## config.mk

```make
export PLATFORM = asap7
export DESIGN_NAME = instr_sequencer
export DESIGN_NICKNAME = d
export VERILOG_FILES = /design/src/rtl/instr_sequencer.sv
export SDC_FILE = /design/constraint.sdc
export NUM_CORES = 1
export LEC_CHECK = 0
export BUFFER_PORTS_ARGS = -buffer_cell BUFx2_ASAP7_75t_R
export CORE_UTILIZATION = 56
export CORNER = TC
export CTS_BUF_LIST = BUFx16f_ASAP7_75t_R
export DETAILED_ROUTE_END_ITERATION = 10
export GPL_TIMING_DRIVEN = 0
export PLACE_DENSITY = 0.86
export SLEW_MARGIN = 10
export SYNTH_ARGS = -nofsm -noshare
export SYNTH_HDL_FRONTEND = slang
export SYNTH_SLANG_ARGS = --single-unit
export TNS_END_PERCENT = 1
```

## constraint.sdc

```tcl
# times in ps, capacitances in fF
create_clock -name clk -period 900 [get_ports clk]
set_clock_uncertainty 10 [all_clocks]
set_input_delay 180 -clock clk [delete_from_list [all_inputs] [get_ports clk]]
set_output_delay 180 -clock clk [all_outputs]
set_load 2 [all_outputs]
```

## src/rtl/instr_sequencer.sv

```systemverilog
// rtl/instr_sequencer.sv - multi-cycle fetch/execute sequencer for the A/B accumulator datapath
module instr_sequencer #(
  parameter int              PC_W    = 8,
  parameter int              OP_W    = 7,
  parameter int              LIT_W   = 8,
  parameter logic [OP_W-1:0] HALT_OP = {OP_W{1'b1}}
) (
  input  logic                  clk,
  input  logic                  rst,
  input  logic                  start,
  output logic                  imem_req,
  output logic [PC_W-1:0]       imem_addr,
  input  logic                  imem_ack,
  input  logic [OP_W+LIT_W-1:0] imem_data,
  output logic [OP_W-1:0]       opcode,
  output logic [LIT_W-1:0]      lit,
  output logic                  exec_en,
  output logic [PC_W-1:0]       pc,
  output logic                  busy,
  output logic                  halted,
  output logic [15:0]           retired
);

  localparam int IW = OP_W + LIT_W;

  typedef enum logic [1:0] {
    ST_IDLE  = 2'd0,
    ST_FETCH = 2'd1,
    ST_EXEC  = 2'd2,
    ST_HALT  = 2'd3
  } state_t;

  state_t          state_q, state_d;
  logic [PC_W-1:0] pc_q, pc_d;
  logic [IW-1:0]   ir_q, ir_d;
  logic [15:0]     retired_q, retired_d;

  // Next-state logic: capture on acked fetch, count retirements, restart from HALT at address 0
  always_comb begin
    state_d   = state_q;
    pc_d      = pc_q;
    ir_d      = ir_q;
    retired_d = retired_q;
    unique case (state_q)
      ST_IDLE: begin
        if (start) state_d = ST_FETCH;
      end
      ST_FETCH: begin
        if (imem_ack) begin
          ir_d = imem_data;
          if (imem_data[IW-1:LIT_W] == HALT_OP) begin
            state_d = ST_HALT;
          end else begin
            pc_d    = pc_q + PC_W'(1);
            state_d = ST_EXEC;
          end
        end
      end
      ST_EXEC: begin
        if (retired_q != 16'hFFFF) retired_d = retired_q + 16'd1;
        state_d = ST_FETCH;
      end
      ST_HALT: begin
        if (start) begin
          pc_d    = '0;
          state_d = ST_FETCH;
        end
      end
      default: state_d = ST_IDLE;
    endcase
  end

  // State registers; reset abandons any in-flight fetch
  always_ff @(posedge clk) begin
    if (rst) begin
      state_q   <= ST_IDLE;
      pc_q      <= '0;
      ir_q      <= '0;
      retired_q <= '0;
    end else begin
      state_q   <= state_d;
      pc_q      <= pc_d;
      ir_q      <= ir_d;
      retired_q <= retired_d;
    end
  end

  assign imem_req  = (state_q == ST_FETCH);
  assign imem_addr = pc_q;
  assign exec_en   = (state_q == ST_EXEC);
  assign busy      = (state_q == ST_FETCH) || (state_q == ST_EXEC);
  assign halted    = (state_q == ST_HALT);
  assign pc        = pc_q;
  assign opcode    = ir_q[IW-1:LIT_W];
  assign lit       = ir_q[LIT_W-1:0];
  assign retired   = retired_q;

endmodule

```

==> results.toml, run 1 <==
[power_and_ir_drop]
p_sw_frac = 0.225
pwr-share-clk = 0.455
p_switching_uw = 29.9
p_leak_nw = 37.4
p_comb_frac = 0.108
power_density_mw_per_mm2 = 3540
p_int_uw = 103
p_seq_frac = 0.437
finalPower_uw = 133
ir_drop_uv = 1160

[clock_tree]
insertion_delay_ps = 40
cts.clk_slew.worst_paths_ps = 11
cts-root-buf = "BUFx16f"
htree_levels = 2
numClockSinks = 41
cts_tree = "done"
cts_setup_buffers = 0
cts_hold_buffers = 0
cts_resized = 0
cts_buffers = 5
ctsLongestPathBuffers = 2

[setup_path]
slowest_stage = "DFFHQNx1"
end_kind = "output port"
rr_startpoint = "retired[0]"
critical_path_class = "reg2out"
cp_data_arrival_time_ps = 210
reg2reg_depth = 6
crit_fanout = 6
critPathLaunch = "state_q[1]"
crit_required_ps = 710
crit_path_max_incr_delay_ps = 66
critical_path.cell_chain = "INVx1 -> AND2x2 -> OR2x2 -> BUFx2"
rrSetupSlack_ps = 585
crit_end = "busy"
cp-start-kind = "flip-flop"
r2r_end = "retired[14]"

[placed_design]
portBuffers = 69
gp_congestion = 0.520
post_dp_cell_area_sq_um = 35.9
dp.cells = 362
hpwlAfterDp_um = 458

[job]
maxCapViolCount = 0

[floorplanning]
fp.dieW_um = 9.24
die-height_um = 9.24
ios = 70
num_rows = 26
initial_core_util = 0.582
die-area_sq_um = 85.4
core_sq_um = 50.4

[timing]
hold_viol = 0
fin_crit_ps = 400
slew_violations = 0
tightest_slew_ps = 61.5
slew_headroom = 0.808
finalSetupViolCount = 0
finalSetupTns_ps = 0
grt_setup_unrepaired = "no"
max_freq_mhz = 2500
timing.final.crit_share = 0.445

[drt]
drc_errors = 0
first_iter_violations = 19
viasPerCell = 6.23
routed_wirelength_um = 594
avgRoutedWirePerCell_um = 1.61
drt-pass1-iter-count = 4
drtAntennaViolNets = 0
vias = 2304

[cells_and_area]
fin_util = 0.747
fin_area_sq_um = 37.7
final_cells = 370
diodes = 0
area_growth_pct = 28.3
layout-drive-gt1-share = 0.450
nets = 336
n_fill_cell = 276

[logic_synthesis]
synthesis.area_sq_um = 29.4
synth.distinct_cells = 27
yosys_warnings = 1
yosys_register_bits = 41
syn_nets = 260
ys_seq_area_frac = 0.407
synthCells = 241
syn_area_per_cell_sq_um = 0.122

[outcome]
status = "finished clean"

[worst_hold_path]
hold-path-cell-count = 1
min_path_type = "reg2reg"

[global_route]
grt_pass1_wl_um = 983
grt_pass1_vias = 2340
grt-ovfl-total = 0
grt_max_degree = 13
grt.total_usage = 0.0879
[routing by layer]
| layer | GRT usage | vias up | wire (um) |
|---|---|---|---|
| M2 | 0.178 | 1174 | 213 |
| M1 | - | 944 | - |
| M7 | 0 | - | 0 |
| M5 | 0.0402 | 0 | 32 |
| M6 | 0 | 0 | 0 |
| M3 | 0.178 | 144 | 296 |
| M4 | 0.0314 | 42 | 52 |
[critical path, delay by kind of cell (launching register included)]
kind,cells,cell delay [ps]
simple gates,2,61
buf+inv,2,43
flops,1,66
[logic make-up after synthesis]
group                  Yosys count  synth area share
flip-flops                      41             0.407
XOR/XNOR                         3            0.0164
buffers and inverters           69             0.124
AO/OA/AOI/OAI                   49             0.195
AND/OR/NAND/NOR                 79             0.257
[how the worst min path moves through the flow]
stage	start	endpoint	slack [ps]
2_1_floorplan	imem_addr[7]	imem_addr[7]	42
6_report	imem_addr[7]	imem_addr[7]	46
5_1_grt	imem_addr[7]	imem_addr[7]	48
3_3_place_gp	imem_addr[7]	imem_addr[7]	45
3_5_place_dp	imem_addr[7]	imem_addr[7]	45
4_1_cts	imem_addr[7]	imem_addr[7]	46
[metrics by stage]
| step | hold slack, ps | setup WS, ps |
|---|---|---|
| finish | 45.8 | 500 |
| global route | 48.0 | 493 |
| CTS | 46.1 | 500 |
| detailed placement | 45.3 | 525 |
| global placement | 44.6 | 526 |
| floorplan | 42.5 | 553 |
[flip-flops by register name, indices dropped and copies added, names as in the netlist]
| register | flops |
|---|---|
| imem_addr | 8 |
| ir_q | 15 |
| retired | 16 |
| state_q | 2 |
[cells in the final DEF, fill, tap and decap left out, drive strengths merged]
cell,instances
NOR2,7
AO32,1
AND3,4
DFFHQN,41
OR3,11
AO22,2
OR2,11
AO21,5
AOI221,1
AOI21,5
OR5,3
INV,53
OA211,20
AO33,1
NAND3,1
AOI211,1
OR4,11
OA21,4
AND4,5
BUF,93
XNOR2,3
AND2,7
NAND2,16
NOR3,3
OAI21,9
[power groups by stage]
stage | registers, mW | clock network, mW | logic, mW
2_1_floorplan | 0.0594 | 0 | 0.00953
3_3_place_gp | 0.0595 | 0 | 0.0142
3_5_place_dp | 0.0595 | 0 | 0.0143
4_1_cts | 0.0583 | 0.0608 | 0.0144
5_1_grt | 0.0583 | 0.0626 | 0.0150
6_report | 0.0582 | 0.0606 | 0.0143
[area by class of cell]
type | count | area (sq um) | area share
Timing Repair Buffer | 69 | 5.03 | 0.134
Tap cell | 52 | 1.52 | 0.0403
Buffer | 19 | 1.46 | 0.0387
Clock inverter | 3 | 0.160 | 0.00426
Sequential cell | 41 | 12.0 | 0.317
Inverter | 50 | 2.19 | 0.0581
Clock buffer | 5 | 1.60 | 0.0426
Multi-Input combinational cell | 131 | 13.7 | 0.365
[cell usage after synthesis, drive strengths merged]
| library cell | count | area, sq um |
|---|---|---|
| AO33 | 1 | 0.146 |
| OR3 | 11 | 0.962 |
| BUF | 19 | 1.46 |
| AND4 | 5 | 0.510 |
| AND3 | 4 | 0.350 |
| OR5 | 3 | 0.350 |
| OR4 | 11 | 1.15 |
| AO21 | 5 | 0.437 |
| OA21 | 4 | 0.408 |
| DFFHQN | 41 | 12.0 |
| INV | 50 | 2.19 |
| NOR2 | 7 | 0.612 |
| AOI21 | 5 | 0.583 |
| AOI211 | 1 | 0.175 |
| XNOR2 | 3 | 0.481 |
| NOR3 | 3 | 0.481 |
| AO22 | 2 | 0.262 |
| NAND2 | 16 | 1.40 |
| OA211 | 20 | 2.33 |
| NAND3 | 1 | 0.160 |
| OR2 | 11 | 0.962 |
| AO32 | 1 | 0.117 |
| AOI221 | 1 | 0.204 |
| AND2 | 7 | 0.612 |
| OAI21 | 9 | 1.05 |
Note: power is estimated with default switching activity, not from simulation.
==> inputs of run 2 (changes only) <==
--- a/config.mk
+++ b/config.mk
@@ -6,12 +6,12 @@
 export NUM_CORES = 1
 export LEC_CHECK = 0
 export BUFFER_PORTS_ARGS = -buffer_cell BUFx2_ASAP7_75t_R
-export CORE_UTILIZATION = 56
+export CORE_UTILIZATION = 52
 export CORNER = TC
 export CTS_BUF_LIST = BUFx16f_ASAP7_75t_R
 export DETAILED_ROUTE_END_ITERATION = 10
 export GPL_TIMING_DRIVEN = 0
-export PLACE_DENSITY = 0.86
+export PLACE_DENSITY = 0.81
 export SLEW_MARGIN = 10
 export SYNTH_ARGS = -nofsm -noshare
 export SYNTH_HDL_FRONTEND = slang
==> constraint.sdc (replaced) <==
# times in ps, capacitances in fF
create_clock -name clk -period 380 [get_ports clk]
set_clock_uncertainty 10 [all_clocks]
set_input_delay 76 -clock clk [delete_from_list [all_inputs] [get_ports clk]]
set_output_delay 76 -clock clk [all_outputs]
set_load 2 [all_outputs]
==> run 2 against run 1 <==
Critical path depth up 2. Worst hold slack worse by 0.71 ps. Global-route usage is 0.76 points lower. Largest cell class unchanged. Final area is 1.0% higher. Critical endpoint is now retired[14]. Critical path type is now reg2reg.
==> results.toml, run 2 (synthesized netlist as in run 1, its figures left out) <==
[clock_tree]
cts.clk_slew.worst_paths_ps = 12
cts_setup_buffers = 0
htree_levels = 2
cts_tree = "done"
cts_resized = 0
cts-root-buf = "BUFx16f"
numClockSinks = 41
cts_hold_buffers = 0
insertion_delay_ps = 40
ctsLongestPathBuffers = 2
cts_buffers = 5

[timing]
hold_viol = 0
finalSetupTns_ps = 0
tightest_slew_ps = 60.9
fin_crit_ps = 316
finalSetupViolCount = 0
slew_violations = 0
max_freq_mhz = 3170
slew_headroom = 0.810
timing.final.crit_share = 0.831
grt_setup_unrepaired = "no"

[floorplanning]
fp.dieW_um = 9.51
core_sq_um = 54.3
die-area_sq_um = 90.5
die-height_um = 9.51
initial_core_util = 0.540
num_rows = 27
ios = 70

[drt]
drtAntennaViolNets = 0
first_iter_violations = 26
viasPerCell = 6.09
vias = 2265
drc_errors = 0
routed_wirelength_um = 573
drt-pass1-iter-count = 4
avgRoutedWirePerCell_um = 1.54

[cells_and_area]
final_common_cell = "BUFx2"
n_fill_cell = 308
seqCellArea_sq_um = 12.0
mostFrequentLayoutCells = "BUFx2 (87), INVx1 (50), DFFHQNx1 (41), OA211x2 (20), NAND2x1 (16)"
diodes = 0
final_cells = 372
layout-drive-gt1-share = 0.453
nets = 336
largest_reg_flops = 16
fin_util = 0.700
multi_input_comb_area_sq_um = 13.7
area_growth_pct = 29.7

[placed_design]
gp_congestion = 0.526
hpwlAfterDp_um = 447
dp.cells = 364
portBuffers = 69

[setup_path]
slowest_stage = "DFFHQNx1"
cp.buffers_inverters = 1
end_kind = "flip-flop"
critical_path.cell_chain = "OR4x2 -> OR4x1 -> BUFx6f -> OR5x1 -> NAND2x1 -> OA211x2"
cp-start-kind = "flip-flop"
crit_fanout = 8
cp_data_arrival_time_ps = 333
critical_path_class = "reg2reg"
crit_required_ps = 397
crit_path_max_incr_delay_ps = 67
cpLargestDelayFamily = "simple AND/OR/NAND/NOR gates"

[job]
maxCapViolCount = 0

[power_and_ir_drop]
p_seq_frac = 0.407
p_comb_frac = 0.100
pwr-share-clk = 0.493
p_leak_nw = 38.0
ir_drop_uv = 2630
p_sw_frac = 0.223
p_switching_uw = 75.7
power_density_mw_per_mm2 = 8900
p_int_uw = 263

[global_route]
grt-ovfl-total = 0
grt_max_degree = 15
grt_pass1_vias = 2230
grt.total_usage = 0.0803
grt_pass1_wl_um = 943

[worst_hold_path]
min_path_type = "reg2reg"

[outcome]
status = "finished clean"
## run 2: per-stage QoR
stage                     total power [mW]  instance area [sq um]  setup WS, ps  hold slack [ps]
final                                0.339                   38.1          64.3             45.1
after CTS                            0.340                   38.1          65.7             44.9
after global routing                 0.346                   38.1          54.8             46.5
after floorplan                      0.163                   29.3          72.9             42.5
after detailed placement             0.175                   36.0          63.0             44.2
after global placement               0.174                   36.0          63.4             45.0
## run 2: layout make-up
type	instances	share of cell area
clock inverters	2	0.00460
well taps	54	0.0414
plain buffers	19	0.0383
flip-flops and latches	41	0.314
repair buffers	69	0.132
clock buffers	6	0.0506
multi-input cells	131	0.361
inverters	50	0.0575
## run 2: power groups by stage
stage / Sequential, mW / Clock [mW] / Combinational (mW)
after floorplan: 0.141 / 0 / 0.0225
after global placement: 0.141 / 0 / 0.0336
after detailed placement: 0.141 / 0 / 0.0339
after CTS: 0.138 / 0.168 / 0.0341
after global routing: 0.138 / 0.172 / 0.0356
final: 0.138 / 0.167 / 0.0338
## run 2: final timing paths
path,to,slack [ps],startpoint,depth (start not counted)
hold / removal,imem_addr[7],45,imem_addr[7],1
setup reg to reg,retired[14],64,retired[0],6
setup / recovery,retired[14],64,retired[0],6
hold reg to reg,imem_addr[7],45,imem_addr[7],1
## run 2: layer usage
layer / GRT usage / wire (um) / vias to the layer above
M7: 0 / 0 / -
M5: 0.0365 / 39 / 0
M4: 0.0299 / 49 / 47
M3: 0.159 / 267 / 134
M1: - / - / 944
M2: 0.167 / 215 / 1140
M6: 0 / 0 / 0
==> inputs of run 3 (changes only) <==
==> constraint.sdc (replaced) <==
# times in ps, capacitances in fF
create_clock -name clk -period 315 [get_ports clk]
set_clock_uncertainty 10 [all_clocks]
set_input_delay 63 -clock clk [delete_from_list [all_inputs] [get_ports clk]]
set_output_delay 63 -clock clk [all_outputs]
set_load 2 [all_outputs]
==> run 3 against run 2 <==
Critical path type unchanged. Cell count increased by 0.81%. Die area unchanged. Register-to-register slack got worse by 56 ps. Count of clock-buffer cells in the layout unchanged. Total power increased by 21%. Maximum frequency increased by 2.9%. Clock power increased by 21%. Via count increased by 1.7%. Largest power group unchanged. First-iteration DRC count decreased by 23%.
==> results.toml, run 3 (synthesized netlist as in run 1, its figures left out) <==
[drt]
drtAntennaViolNets = 0
drc_errors = 0
avgRoutedWirePerCell_um = 1.53
drt-pass1-iter-count = 4
viasPerCell = 6.14
first_iter_violations = 20
vias = 2303
routed_wirelength_um = 575

[timing]
max_freq_mhz = 3260
tightest_slew_ps = 60.6
hold_viol = 0
grt_setup_unrepaired = "no"
finalSetupViolCount = 0
fin_crit_ps = 307
timing.final.crit_share = 0.974
hold_slack_ps = 45.2
slew_violations = 0
slew_headroom = 0.811

[clock_tree]
numClockSinks = 41
cts_hold_buffers = 0
cts.clk_slew.worst_paths_ps = 12
cts_tree = "done"
htree_levels = 2
cts_buffers = 5
cts_resized = 0
ctsLongestPathBuffers = 2
cts-root-buf = "BUFx16f"
insertion_delay_ps = 40

[floorplanning]
ios = 70
die-height_um = 9.51
die-area_sq_um = 90.5
fp.dieW_um = 9.51
initial_core_util = 0.540
core_sq_um = 54.3
num_rows = 27

[placed_design]
dp.cells = 364
hpwlAfterDp_um = 447
gp_congestion = 0.526
portBuffers = 69

[setup_path]
cp.buffers_inverters = 1
critical_path.cell_chain = "OR4x2 -> OR4x1 -> BUFx6f -> OR5x1 -> NAND2x1 -> OA211x2"
cp-start-kind = "flip-flop"
end_kind = "flip-flop"
crit_fanout = 8
slowest_stage = "OR4x2"
crit_path_max_incr_delay_ps = 61
crit_required_ps = 332
cp_data_arrival_time_ps = 324
cpLargestDelayFamily = "simple AND/OR/NAND/NOR gates"
critical_path_class = "reg2reg"

[power_and_ir_drop]
p_int_uw = 318
p_sw_frac = 0.223
p_switching_uw = 91.4
ir_drop_uv = 3180
p_comb_frac = 0.102
p_leak_nw = 38.5
pwr-share-clk = 0.492
power_density_mw_per_mm2 = 10700
p_seq_frac = 0.406

[global_route]
grt_pass1_vias = 2230
grt.total_usage = 0.0803
grt_max_degree = 15
grt_pass1_wl_um = 943
grt-ovfl-total = 0

[cells_and_area]
area_growth_pct = 30.5
final_common_cell = "BUFx2"
final_cells = 375
fin_util = 0.705
layout-drive-gt1-share = 0.458
nets = 339
diodes = 0
mostFrequentLayoutCells = "BUFx2 (87), INVx1 (50), DFFHQNx1 (41), OA211x2 (20), NAND2x1 (16)"
n_fill_cell = 309
largest_reg_flops = 16

[job]
maxCapViolCount = 0

[worst_hold_path]
min_path_type = "reg2reg"

[outcome]
status = "finished clean"
[run 3: repair_timing]
item                       4_1_cts  5_1_grt
setup endpoints to repair        0        2
hold endpoints to repair         0        0
setup buffers                    0        3
[run 3: path summary, 6_finish.rpt]
kind	start	to	slack [ps]	depth (start not counted)
setup / recovery	retired[2]	retired[14]	8	6
hold / removal	imem_addr[7]	imem_addr[7]	45	1
setup reg to reg	retired[2]	retired[14]	8	6
hold reg to reg	imem_addr[7]	imem_addr[7]	45	1
[run 3: layer usage]
metal	routed length, um	global-route usage
M3	268	0.159
M6	0	0
M2	216	0.167
M7	0	0
M5	39	0.0365
M4	51	0.0299
[run 3: final cells by class]
cell class                 count  area, sq um  share of cell area
inverter                      50         2.19              0.0571
buffer                        19         1.46              0.0381
clock inverter                 2        0.175             0.00457
tap                           54         1.57              0.0411
timing repair buffer          72         5.29               0.138
sequential                    41         12.0               0.312
multi-input combinational    131         13.7               0.359
clock buffer                   6         1.92              0.0502
[run 3: power groups by stage]
stage                     combinational [mW]  clock (mW)  sequential, mW
after global routing                  0.0439       0.208           0.166
after detailed placement              0.0409           0           0.170
after floorplan                       0.0272           0           0.170
after global placement                0.0406           0           0.170
final                                 0.0417       0.202           0.166
after CTS                             0.0411       0.203           0.166
[run 3: stage by stage]
step                setup WS (ps)  cell area [sq um]  power, mW  setup TNS (ps)
finish                       8.30               38.3      0.409               0
global route                0.180               38.3      0.418               0
CTS                         0.671               38.1      0.411               0
detailed placement          -2.00               36.0      0.211           -2.00
global placement            -1.64               36.0      0.210           -1.64
floorplan                    7.93               29.3      0.197               0
